File: src/rtl/btb_fa.sv
// Fully-associative branch target buffer for the fetch stage.
//
// Holds (PC tag, target) pairs in 2**s_index entries. Fetch lookups get a
// registered response one cycle later. Execute allocates or updates an entry
// when a branch resolves taken. A tree pseudo-LRU picks the victim entry when
// all entries are valid.
//
// Ports:
//   clk          system clock
//   rst          asynchronous active-high reset
//   lookup_valid fetch presents lookup_pc this cycle
//   lookup_pc    fetch PC (bits [1:0] ignored)
//   resp_valid   registered: a lookup was presented last cycle
//   resp_hit     registered: last cycle's lookup matched a valid entry
//   resp_target  registered: predicted target, 0 on a miss
//   upd_valid    execute writes a resolved taken branch
//   upd_pc       branch PC (bits [1:0] ignored)
//   upd_target   resolved target
//   flush        synchronous invalidate of all entries
module btb_fa #(
  parameter int unsigned s_index   = 3,
  parameter int unsigned tag_width = 30
) (
  input  logic        clk,
  input  logic        rst,
  input  logic        lookup_valid,
  input  logic [31:0] lookup_pc,
  output logic        resp_valid,
  output logic        resp_hit,
  output logic [31:0] resp_target,
  input  logic        upd_valid,
  input  logic [31:0] upd_pc,
  input  logic [31:0] upd_target,
  input  logic        flush
);

  localparam int unsigned Entries = 1 << s_index;
  localparam int unsigned Nodes   = Entries - 1;

  logic [Entries-1:0]   valid_q, valid_d;
  logic [Nodes-1:0]     plru_q, plru_d;
  logic [tag_width-1:0] tag_q    [Entries];
  logic [31:0]          target_q [Entries];

  logic                 resp_valid_q, resp_hit_q;
  logic [31:0]          resp_target_q;

  logic [tag_width-1:0] lk_tag, up_tag;
  logic                 lk_hit, up_hit, free_any, do_write;
  logic [s_index-1:0]   lk_idx, up_idx, free_idx, victim_idx, wr_idx;
  logic [31:0]          lk_target;

  logic                 unused_pc_bits;
  assign unused_pc_bits = ^{lookup_pc[1:0], upd_pc[1:0]};

  assign lk_tag = lookup_pc[2 +: tag_width];
  assign up_tag = upd_pc[2 +: tag_width];

  // Lookup match; the update rule keeps tags unique so the OR-mux is one-hot.
  always_comb begin
    lk_hit    = 1'b0;
    lk_idx    = '0;
    lk_target = '0;
    for (int i = 0; i < int'(Entries); i++) begin
      if (valid_q[i] && tag_q[i] == lk_tag) begin
        lk_hit    = 1'b1;
        lk_idx    = i[s_index-1:0];
        lk_target = lk_target | target_q[i];
      end
    end
  end

  // Update tag match and lowest-numbered invalid entry.
  always_comb begin
    up_hit   = 1'b0;
    up_idx   = '0;
    free_any = 1'b0;
    free_idx = '0;
    for (int i = 0; i < int'(Entries); i++) begin
      if (valid_q[i] && tag_q[i] == up_tag) begin
        up_hit = 1'b1;
        up_idx = i[s_index-1:0];
      end
    end
    // Descending scan so the lowest invalid index wins.
    for (int i = int'(Entries) - 1; i >= 0; i--) begin
      if (!valid_q[i]) begin
        free_any = 1'b1;
        free_idx = i[s_index-1:0];
      end
    end
  end

  // Victim walk: node bit at depth d is index bit d (LSB at the root).
  always_comb begin : victim_walk
    int node;
    logic b;
    node       = 0;
    victim_idx = '0;
    for (int d = 0; d < int'(s_index); d++) begin
      b             = plru_q[node];
      victim_idx[d] = b;
      node          = 2 * node + 1 + int'(b);
    end
  end

  assign do_write = upd_valid & ~flush;
  assign wr_idx   = up_hit ? up_idx : (free_any ? free_idx : victim_idx);

  always_comb begin
    valid_d = valid_q;
    if (flush) begin
      valid_d = '0;
    end else if (do_write) begin
      valid_d[wr_idx] = 1'b1;
    end
  end

  // At most one touch per cycle: update wins over a lookup hit. Flush leaves
  // the tree untouched.
  always_comb begin : plru_touch
    int node;
    logic               touch_en;
    logic [s_index-1:0] touch_idx;
    plru_d    = plru_q;
    touch_en  = 1'b0;
    touch_idx = '0;
    node      = 0;
    if (!flush) begin
      if (do_write) begin
        touch_en  = 1'b1;
        touch_idx = wr_idx;
      end else if (lookup_valid && lk_hit) begin
        touch_en  = 1'b1;
        touch_idx = lk_idx;
      end
    end
    if (touch_en) begin
      for (int d = 0; d < int'(s_index); d++) begin
        plru_d[node] = ~touch_idx[d];
        node         = 2 * node + 1 + int'(touch_idx[d]);
      end
    end
  end

  always_ff @(posedge clk or posedge rst) begin
    if (rst) begin
      valid_q       <= '0;
      plru_q        <= '0;
      resp_valid_q  <= 1'b0;
      resp_hit_q    <= 1'b0;
      resp_target_q <= '0;
    end else begin
      valid_q       <= valid_d;
      plru_q        <= plru_d;
      resp_valid_q  <= lookup_valid;
      resp_hit_q    <= lookup_valid & lk_hit;
      resp_target_q <= (lookup_valid && lk_hit) ? lk_target : 32'h0;
    end
  end

  // Payload arrays are qualified by valid_q and need no reset.
  always_ff @(posedge clk) begin
    if (do_write) begin
      tag_q[wr_idx]    <= up_tag;
      target_q[wr_idx] <= upd_target;
    end
  end

  assign resp_valid  = resp_valid_q;
  assign resp_hit    = resp_hit_q;
  assign resp_target = resp_target_q;

endmodule

File: config.mk
export PLATFORM = asap7
export DESIGN_NAME = btb_fa
export DESIGN_NICKNAME = d
export VERILOG_FILES = /design/src/rtl/btb_fa.sv
export SDC_FILE = /design/constraint.sdc
export NUM_CORES = 1
export LEC_CHECK = 0
export BUFFER_PORTS_ARGS = -buffer_cell BUFx2_ASAP7_75t_R
export CAP_MARGIN = 10
export CORE_ASPECT_RATIO = 0.9
export CORE_UTILIZATION = 37
export CORNER = TC
export CTS_CLUSTER_DIAMETER = 8
export CTS_CLUSTER_SIZE = 28
export DETAILED_ROUTE_END_ITERATION = 10
export PLACE_DENSITY = 0.6
export SLEW_MARGIN = 10
export SYNTH_ARGS = -nofsm -noshare
export SYNTH_HDL_FRONTEND = slang
export SYNTH_SLANG_ARGS = --single-unit
File: constraint.sdc
# times in ps, capacitances in fF
create_clock -name clk -period 600 [get_ports clk]
set_input_delay 150 -clock clk [delete_from_list [all_inputs] [get_ports clk]]
set_output_delay 150 -clock clk [all_outputs]
set_load 2 [all_outputs]
==> results by group, run 1 <==
Status
  • Outcome: complete, no violations

CTS
  • Skew-Pair Late Insertion Delay: 106 ps
  • CTS tree: built
  • Resized cells post-CTS: 0
  • Max clock buf depth: 3
  • H-tree levels: 2
  • Post-CTS setup repair buffer count: 0
  • Root buffer cell: BUFx8
  • Hold-fix buffers, CTS: 0
  • Clock sinks: 545
  • CTS buffer count: 43
  • Reg clk slew, reported paths: 19 ps

Drt
  • Vias: 30100
  • Detailed Route Iter0 Violations: 581
  • M4 WL: 1.53 mm
  • DRC viols: 0
  • DR WL M3: 5.38 mm
  • Wire length on M2: 4.87 mm
  • Uppermost layer routed: M6
  • Final ANT Viol Nets: 0
  • DR vias/cell: 8.58
  • Post-Route WL: 12.1 mm
  • Wire length per cell: 3.46 um
  • First-pass iteration count of the detailed router: 5

Synth
  • Sequential share of the synthesized area: 39.9%
  • Xor-xnor portion of the synthesized cell area: 8.99%
  • #FFs+latches synth: 545
  • Adder and majority gate portion of the synthesized area: 0%
  • Syn Area/Cell: 0.141 um2
  • Complex-gate fraction of the synthesized area: 25.4%
  • Post-Syn Area: 409 um2
  • Simple-Gate Fraction of Synth Area: 19.8%
  • Synth cell types: 42
  • Largest family of logic cells by synthesized area: compound AO/OA/AOI/OAI gates
  • Top-area cell type share of the netlist area: 35.4%
  • Most frequent cell after synthesis: OA21x2
  • Synth area leader: DFFHQNx1
  • Synth Flop Type: DFFHQNx1
  • Mapped Cells: 2896
  • Ys async rst share: 8.99%
  • Top post-synthesis cells by count: 512 x OA21x2, 505 x NAND2x1, 496 x DFFHQNx1
  • Synth top area cells: DFFHQNx1 35%, OA21x2 13%, NAND2x1 11%
  • Ys Warns: 1

Setup path
  • Reg2reg setup slack: 29 ps
  • WP data required: 681 ps
  • Slowest-stage cell, CP: OR2x2
  • CP peak stage delay: 52 ps
  • Worst path cell trace: BUFx2 -> BUFx6f -> BUFx3 -> XNOR2x2 -> OR4x1 -> OR3x1 -> OA33x2 -> AND5x1 -> AND2x2 -> OR2x2 -> OR2x2 -> BUFx10 -> NAND2x1 -> OA21x2
  • Cell mode on critical path: OR2x2
  • Worst setup EP type: register
  • Crit Reg-Reg Endpoint: tag_q[3][26]
  • Crit start category: primary input
  • Number of cells on the critical path: 14
  • WS Path Type: primary input to register
  • Reg2reg path depth: 12
  • Crit path DAT: 669 ps
  • Delay-heaviest family, CP: simple AND/OR/NAND/NOR gates
  • Worst r2r src: tag_q[5][23]
  • Crit-path max FO: 33
  • Buf/Inv on CP: 4

Global routing
  • Overall routing resource usage: 11.3%
  • GR Overflow Total: 0
  • First-pass GRT wire length: 16.8 mm
  • Largest net degree at the start of global routing: 60
  • Vias in the first global route: 24900

Hold path
  • Worst Hold Class: primary input to register
  • Hold depth: 1
  • Min-delay src: lookup_valid
  • Hold path endpoint: resp_valid

Place
  • Placer Congestion: 0.641
  • Place WS: -67.7 ps
  • Post-placement cell count: 3423
  • HPWL after DPL: 8.66 mm
  • Number of buffers added on ports: 130

Floorplanning
  • Starting Density: 37.3%
  • Core Area: 1100 um2
  • Die width: 37.1 um
  • I/O pin cnt: 135
  • Row cnt: 116
  • Overall die area: 1240 um2
  • Die Height: 33.5 um

STA
  • Max-slew violation count: 0
  • Tcrit/Tclk final: 98.0%
  • Max_slew headroom: 45.4%
  • Final hold violation count: 0
  • RSZ-0062 raised after global routing: no
  • Setup_tns: 0 ps
  • Clock skew: 14.2 ps
  • Setup slack after layout: 11.8 ps
  • Tightest Pin Transition: 175 ps
  • Final setup violation count: 0
  • Shortest period the worst path allows: 588 ps
  • Fmax: 1700 MHz

Final layout
  • Area delta synth->final: 13.6%
  • Nets: 3278
  • # diodes: 0
  • Final Instance Count excl. Fillers: 3503
  • Share of layout cells above drive strength 1: 41.4%

Job
  • Max-Cap Viols: 0

Pwr
  • Maximum VDD drop: 2.93 mV
  • Leakage power: 448 nW
  • PD cells: 6740 nW/um2
-- flip-flops by register name (all words and copies together), names as in the netlist --
name / flops
target_q: 256
tag_q: 240
resp_target: 32
valid_q: 8
plru_q: 7
resp_hit: 1
resp_valid: 1
-- routing by layer --
layer | track usage, % | vias to the layer above
M6 | 0 | 0
M4 | 3.83 | 295
M3 | 21.2 | 2117
M1 | - | 10600
M2 | 28.3 | 17100
M7 | 0 | -
M5 | 2.12 | 4
-- layout make-up --
cell class | instances | area [um2]
Multi-Input combinational cell | 2016 | 222
Tap cell | 291 | 8.49
Tie cell | 49 | 2.14
Fill cell | 5306 | 631
Sequential cell | 545 | 163
Clock inverter | 34 | 9.56
Inverter | 98 | 4.30
Timing Repair Buffer | 424 | 41.1
Clock buffer | 46 | 13.9
-- worst max-delay path by stage --
stage / from / to / slack (ps)
CTS: upd_pc[4] / tag_q[3][28] / 39
global route: upd_pc[4] / tag_q[3][26] / 23
detailed placement: upd_pc[4] / tag_q[3][23] / -68
finish: upd_pc[11] / tag_q[3][26] / 12
global placement: upd_pc[11] / tag_q[3][25] / -66
floorplan: upd_pc[3] / tag_q[4][28] / 5
-- cells in the final DEF (no fill, tap or decap), types with 19 or more instances in the layout --
cell type,instances
AND2x2,56
AND4x1,19
AO21x1,75
AO221x1,24
AO22x1,55
BUFx16f,39
BUFx2,131
BUFx3,216
BUFx6f,70
DFFASRHQNx1,49
DFFHQNx1,496
INVx1,97
NAND2x1,505
NOR2x1,88
OA21x2,512
OAI22x1,189
OR3x1,23
OR4x1,122
OR5x1,31
TIEHIx1,49
XNOR2x2,194
XOR2x2,32
-- per-stage QoR --
step | power, mW | area (um2) | util, % | hold slack, ps
3_5_place_dp | 2.07 | 441 | 40.3 | 57.1
2_1_floorplan | 1.94 | 411 | - | 54.8
6_report | 3.13 | 465 | 42.4 | 47.3
3_3_place_gp | 2.07 | 441 | 40.3 | 57.2
5_1_grt | 3.20 | 465 | 42.4 | 38.3
4_1_cts | 3.13 | 465 | 42.4 | 38.3
-- worst reg2reg max path: stages, from the launching register on --
cell      delay (ps)
DFFHQNx1          71
XNOR2x2           48
OR4x1             43
OR5x1             48
OR5x1             56
AND2x2            32
AND5x1            26
AND2x2            29
OR2x2             37
OR2x2             53
BUFx10            48
NAND2x1           35
OA21x2            23
-- report_power, final --
group          total, mW  leakage, nW  switching, mW  internal [mW]
registers           1.43          115          0.167           1.27
logic              0.620          304          0.241          0.379
clock network       1.08         29.1          0.532          0.548
-- kinds of logic after synthesis --
group | count (synthesis)
AOI/OAI and AO/OA | 905
and+or+nand+nor | 882
DFF | 545
buffers and inverters | 334
xor gates and xnor gates | 229
other | 1
Power figures use the tool's default switching activity.
==> run 2, diff against run 1 <==
Settings changed: PLACE_DENSITY 0.6 to 0.61.
Clock period 600 ps to 508 ps, I/O delays scaled along.
==> run 2 against run 1 <==
Effect of this change:
- the run now ends with setup timing unresolved
- clock power increased by 15%
- worst hold slack worse by 8.1 ps
- critical path depth grew 1
- via count up 4.5%
- first-iteration DRC count decreased by 2.1%
- global-route usage grew 0.21 points
- sequential share of layout area down 3.3 points
- combinational power up 44%
- critical endpoint is now tag_q[3][13]
==> results by group, run 2 (synthesized netlist as in run 1, its figures left out) <==
Floorplanning
  • Die Height: 33.5 um (unchanged)
  • Starting Density: 37.3% (unchanged)
  • I/O pin cnt: 135 (unchanged)
  • Die width: 37.1 um (unchanged)
  • Row cnt: 116 (unchanged)
  • Overall die area: 1240 um2 (unchanged)
  • Core Area: 1100 um2 (unchanged)

Final layout
  • Max reg flops: 256 (unchanged)
  • Most frequent cells in the layout: 512 x OA21x2, 496 x DFFHQNx1, 385 x BUFx3
  • Share of layout cells above drive strength 1: 51.3% (+9.9 points)
  • Final Util: 46.7% (+4.3 points)
  • Nets: 3560 (+8.6%)
  • Register with the most flip-flops: target_q
  • Final Instance Count excl. Fillers: 3782 (+8.0%)
  • Commonest non-fill, non-tap cell in the layout: OA21x2
  • Area delta synth->final: 25.2%
  • Cell area after layout: 512 um2 (+10%)
  • Number of fill cells: 5293 (-0.25%)
  • # diodes: 0 (unchanged)

Setup path
  • Crit start category: primary input
  • Reg2reg path depth: 13 (+1)
  • Crit path DAT: 609 ps (-60 ps)
  • Worst r2r src: tag_q[2][29]
  • Crit-path max FO: 16 (-52%)
  • Worst setup EP type: register
  • WS Path Type: primary input to register
  • WP data required: 589 ps (-92 ps)
  • Crit Reg-Reg Endpoint: tag_q[3][13]
  • Reg2reg setup slack: -11 ps (-41 ps)

CTS
  • Clock sinks: 545 (unchanged)
  • Skew-Pair Late Insertion Delay: 102 ps (-3 ps)
  • CTS tree: built
  • H-tree levels: 2 (unchanged)
  • Hold-fix buffers, CTS: 0 (unchanged)
  • CTS buffer count: 42 (-2.3%)
  • Reg clk slew, reported paths: 19 ps (about the same)
  • Max clock buf depth: 3 (unchanged)
  • Root buffer cell: BUFx8

STA
  • Max_slew headroom: 25.8% (-20 points)
  • Tcrit/Tclk final: 104%
  • RSZ-0062 raised after global routing: yes
  • Final setup violation count: 398 (+398)
  • Max-slew violation count: 0 (unchanged)
  • Setup slack after layout: -20.3 ps (-32.0 ps)
  • Fmax: 1890 MHz
  • Tightest Pin Transition: 237 ps (+62.5 ps)
  • Setup_tns: -3414 ps (-3414 ps)
  • Clock skew: 12.2 ps (-2.02 ps)
  • Final hold slack: 39.2 ps (-8.07 ps)
  • Final hold violation count: 0 (unchanged)
  • Shortest period the worst path allows: 528 ps

Global routing
  • Overall routing resource usage: 11.5% (+0.21 points)
  • Vias in the first global route: 26100 (+5.0%)
  • GR Overflow Total: 0 (unchanged)
  • Largest net degree at the start of global routing: 45 (-25%)
  • First-pass GRT wire length: 17.2 mm (+2.1%)

Place
  • Post-placement cell count: 3642 (+6.4%)
  • HPWL after DPL: 9.07 mm (+4.7%)
  • Placer Congestion: 0.636 (-0.90%)
  • Placed Instance Area: 470 um2 (+6.6%)
  • Place WS: -126 ps (-57.9 ps)
  • Number of buffers added on ports: 130 (unchanged)

Drt
  • Post-Route WL: 12.8 mm (+5.8%)
  • DR vias/cell: 8.31 (-3.2%)
  • First-pass iteration count of the detailed router: 4 (-1)
  • Vias: 31400 (+4.5%)
  • DRC viols: 0 (unchanged)
  • Final ANT Viol Nets: 0 (unchanged)
  • Detailed Route Iter0 Violations: 569 (-2.1%)
  • Wire length per cell: 3.40 um (-2.0%)

Pwr
  • Comb pwr share: 23.5% (+3.7 points)
  • Tot Pwr: 3.80 mW (+21%)
  • Internal Power: 2.69 mW (+23%)
  • Net Sw Frac: 29.3% (-0.66 points)
  • Clock share of power: 32.6% (-1.9 points)
  • P_sw: 1.12 mW (+19%)
  • Leakage power: 554 nW (+24%)
  • Seq pwr share: 43.9% (-1.8 points)
  • PD cells: 7430 nW/um2 (+10%)
  • Maximum VDD drop: 2.68 mV (-8.6%)

Hold path
  • Hold depth: 1 (unchanged)
  • Hold path endpoint: resp_valid
  • Min-delay src: lookup_valid
  • Worst Hold Class: primary input to register

Job
  • Max-Cap Viols: 0 (unchanged)

Status
  • Failing checks: setup timing
  • Outcome: complete, but fails checks
run 2: cell types whose count changed in the layout (fill, tap and decap cells not counted), moves of 6 or more:
cell       previous run  this run
BUFx12f               0        61
BUFx2               131       118
BUFx3               216       385
BUFx4                 0        12
BUFx4f                0        13
BUFx6f               70       116
CKINVDCx8             6         0
NAND2x1             505       327
NAND2x2               2       180
run 2: cell type report:
class | instances | area, um2 | area share, %
tap | 291 | 8.49 | 1.66
timing repair buffer | 707 | 79.7 | 15.6
sequential | 545 | 163 | 31.9
tie | 49 | 2.14 | 0.418
clock inverter | 24 | 6.79 | 1.33
inverter | 98 | 4.30 | 0.840
multi-input combinational | 2016 | 233 | 45.5
clock buffer | 52 | 14.5 | 2.84
run 2: power groups by stage:
| stage | logic, mW | clock network (mW) | registers, mW |
|---|---|---|---|
| detailed placement | 0.848 | 0 | 1.70 |
| finish | 0.894 | 1.24 | 1.67 |
| floorplan | 0.611 | 0 | 1.71 |
| CTS | 0.858 | 1.24 | 1.67 |
| global route | 0.921 | 1.28 | 1.68 |
| global placement | 0.845 | 0 | 1.70 |
run 2: critical path: stages:
cell and delay [ps]:
BUFx2 38, BUFx3 37, OAI22x1 15, OR4x1 42, OR4x1 35, OR5x1 53
AND4x1 27, AO21x1 27, BUFx3 21, OR3x1 36, OR2x6 35, BUFx6f 24
BUFx12f 19, NAND2x2 20, OA21x2 23
run 2: metal layers:
layer | global-route usage, % | vias to the layer above | wire, um
M1 | - | 11100 | -
M2 | 28.8 | 17800 | 5090
M3 | 21.8 | 2202 | 5820
M4 | 3.30 | 306 | 1520
M5 | 2.54 | 8 | 394
M6 | 0.0783 | 2 | 16
M7 | 0 | - | 0
run 2: how the worst max path moves through the flow:
stage | start | endpoint | slack [ps] | depth (start not counted)
CTS | upd_pc[31] | tag_q[1][15] | -3 | 13
finish | upd_pc[12] | tag_q[3][13] | -20 | 15
floorplan | upd_pc[31] | tag_q[4][18] | -55 | 15
detailed placement | upd_pc[28] | target_q[7][24] | -126 | 14
global placement | upd_pc[28] | target_q[7][24] | -123 | 14
global route | tag_q[2][8] | target_q[5][11] | -18 | 13
run 2: timing repair:
action	4_1_cts	5_1_grt
pin swaps	6	23
resized for setup	45	190
cloned	0	39
setup buffers	5	21
setup endpoints to repair	447	477
==> run 3, diff against run 2 <==
Settings changed: CAP_MARGIN 10 to 20, RECOVER_POWER set to 50.
==> run 3 against run 2 <==
Effect of this change:
- the run ends with capacitance limit, slew limit, setup timing unresolved
- clock power hardly changed
- worst hold slack stayed put
- wire length unchanged
- clock skew unchanged
- sequential share of layout area about the same
- critical path depth is the same
- combinational power about the same
- first-iteration DRC count is the same
- core utilization about the same
- critical endpoint unchanged
==> results by group, run 3 (synthesized netlist as in run 1, its figures left out) <==
Floorplanning
  • I/O pin cnt: 135 (unchanged)
  • Starting Density: 37.3% (unchanged)
  • Row cnt: 116 (unchanged)
  • Overall die area: 1240 um2 (unchanged)
  • Die Height: 33.5 um (unchanged)
  • Die width: 37.1 um (unchanged)
  • Core Area: 1100 um2 (unchanged)

CTS
  • CTS buffer count: 42 (unchanged)
  • H-tree levels: 2 (unchanged)
  • Skew-Pair Late Insertion Delay: 102 ps (about the same)
  • Clock sinks: 545 (unchanged)
  • Root buffer cell: BUFx8
  • CTS tree: built
  • Max clock buf depth: 3 (unchanged)
  • Reg clk slew, reported paths: 19 ps (about the same)

Final layout
  • Nets: 3560 (unchanged)
  • Register with the most flip-flops: target_q
  • # diodes: 0 (unchanged)
  • Multi-input gate area: 233 um2 (unchanged)
  • Area delta synth->final: 25.2% (about the same)
  • FF/Latch Area: 163 um2 (unchanged)
  • Commonest non-fill, non-tap cell in the layout: OA21x2
  • Share of layout cells above drive strength 1: 51.3% (about the same)
  • Cell area after layout: 512 um2 (about the same)
  • Number of fill cells: 5295 (+0.038%)
  • Max reg flops: 256 (unchanged)
  • Most frequent cells in the layout: 512 x OA21x2, 496 x DFFHQNx1, 384 x BUFx3

Drt
  • M4 WL: 1.52 mm (unchanged)
  • DRC viols: 0 (unchanged)
  • Detailed Route Iter0 Violations: 569 (unchanged)
  • Post-Route WL: 12.8 mm (unchanged)
  • First-pass iteration count of the detailed router: 4 (unchanged)
  • Vias: 31400 (-0.022%)
  • DR WL M3: 5.82 mm (unchanged)
  • Final ANT Viol Nets: 0 (unchanged)
  • Wire length per cell: 3.40 um (unchanged)
  • Wire length on M2: 5.09 mm (unchanged)
  • DR vias/cell: 8.31 (about the same)

STA
  • Clock skew: 12.2 ps (unchanged)
  • RSZ-0062 raised after global routing: yes
  • Shortest period the worst path allows: 528 ps (unchanged)
  • Tightest Pin Transition: 448 ps (+210 ps)
  • Final hold violation count: 0 (unchanged)
  • Final setup violation count: 398 (unchanged)
  • Tcrit/Tclk final: 104% (unchanged)
  • Setup slack after layout: -20.3 ps (unchanged)
  • Max-slew violation count: 45 (+45)
  • Max_slew headroom: -39.9% (-66 points)
  • Fmax: 1890 MHz (unchanged)

Pwr
  • Tot Pwr: 3.80 mW (about the same)
  • PD cells: 7430 nW/um2 (about the same)
  • Leakage power: 553 nW (about the same)
  • Maximum VDD drop: 2.68 mV (unchanged)

Setup path
  • Crit path DAT: 609 ps (about the same)
  • Reg2reg setup slack: -11 ps (about the same)
  • Worst path cell trace: BUFx2 -> BUFx3 -> OAI22x1 -> OR4x1 -> OR4x1 -> OR5x1 -> AND4x1 -> AO21x1 -> BUFx3 -> OR3x1 -> OR2x6 -> BUFx6f -> BUFx12f -> NAND2x2 -> OA21x2
  • CP Launch Point: upd_pc[12]
  • Worst r2r src: tag_q[2][29]
  • WS Path Type: primary input to register
  • Reg2reg path depth: 13 (unchanged)
  • Slowest-stage cell, CP: OR5x1
  • Crit Reg-Reg Endpoint: tag_q[3][13]
  • Worst setup EP type: register
  • CP peak stage delay: 53 ps (about the same)
  • Crit start category: primary input
  • Critical path endpoint: tag_q[3][13]
  • WP data required: 589 ps (about the same)
  • Crit-path max FO: 16 (unchanged)

Job
  • Max-Cap Viols: 1 (+1)

Place
  • Placed Instance Area: 470 um2 (unchanged)
  • Place WS: -126 ps (unchanged)
  • Number of buffers added on ports: 130 (unchanged)
  • HPWL after DPL: 9.07 mm (unchanged)
  • Placer Congestion: 0.636 (unchanged)

Global routing
  • First-pass GRT wire length: 17.2 mm (unchanged)
  • Overall routing resource usage: 11.5% (unchanged)
  • Vias in the first global route: 26100 (unchanged)
  • GR Overflow Total: 0 (unchanged)
  • Largest net degree at the start of global routing: 45 (unchanged)

Status
  • Outcome: complete, but fails checks
  • Failing checks: capacitance limit, slew limit, setup timing

Hold path
  • Worst Hold Class: primary input to register
[run 3: metrics by stage]
stage	hold WS, ps	cells	TNS (ps)	util [%]
2_1_floorplan	54.8	2944	-21838	-
3_3_place_gp	56.8	3642	-57597	42.9
3_5_place_dp	56.7	3642	-58988	42.9
4_1_cts	31.3	3723	-52.2	45.2
5_1_grt	29.3	3782	-3102	46.7
6_report	39.2	3782	-3414	46.7
[run 3: critical path: cells and delay by family]
family	cells	cell delay (ps)
buffers and inverters	5	140
AO/OA/AOI/OAI	3	65
AND/OR/NAND/NOR	7	248
[run 3: area by class of cell]
class / instances / area share, %
multi-input combinational: 2016 / 45.5
clock inverter: 24 / 1.33
sequential: 545 / 31.9
clock buffer: 52 / 2.84
tie: 49 / 0.418
timing repair buffer: 707 / 15.6
inverter: 98 / 0.837
tap: 291 / 1.66
[run 3: worst min path at each step]
| stage | to | slack (ps) | from | cells past startpoint |
|---|---|---|---|---|
| 2_1_floorplan | plru_q[4] | 55 | plru_q[4] | 1 |
| 3_3_place_gp | plru_q[4] | 57 | plru_q[4] | 1 |
| 3_5_place_dp | plru_q[4] | 57 | plru_q[4] | 1 |
| 4_1_cts | resp_valid | 31 | lookup_valid | 1 |
| 5_1_grt | resp_valid | 29 | lookup_valid | 1 |
| 6_report | resp_valid | 39 | lookup_valid | 1 |
[run 3: per-layer routing]
metal / track usage, % / share of wire (%) / vias to the layer above
M1: - / - / 11100
M4: 3.30 / 12 / 306
M3: 21.8 / 45 / 2202
M2: 28.8 / 40 / 17800
M6: 0.0783 / 0.12 / 2
M7: 0 / 0 / -
M5: 2.54 / 3.1 / 8
[run 3: where the power goes]
part	total [mW]	switching [mW]	internal (mW)
Combinational	0.894	0.350	0.544
Clock	1.24	0.591	0.647
Sequential	1.67	0.176	1.50
[run 3: repair_timing]
item | CTS | global route
hold buffers | 0 | 0
setup buffers | 5 | 21
cloned | 0 | 39
pin swaps | 6 | 23
setup endpoints to repair | 447 | 477
resized for setup | 45 | 190
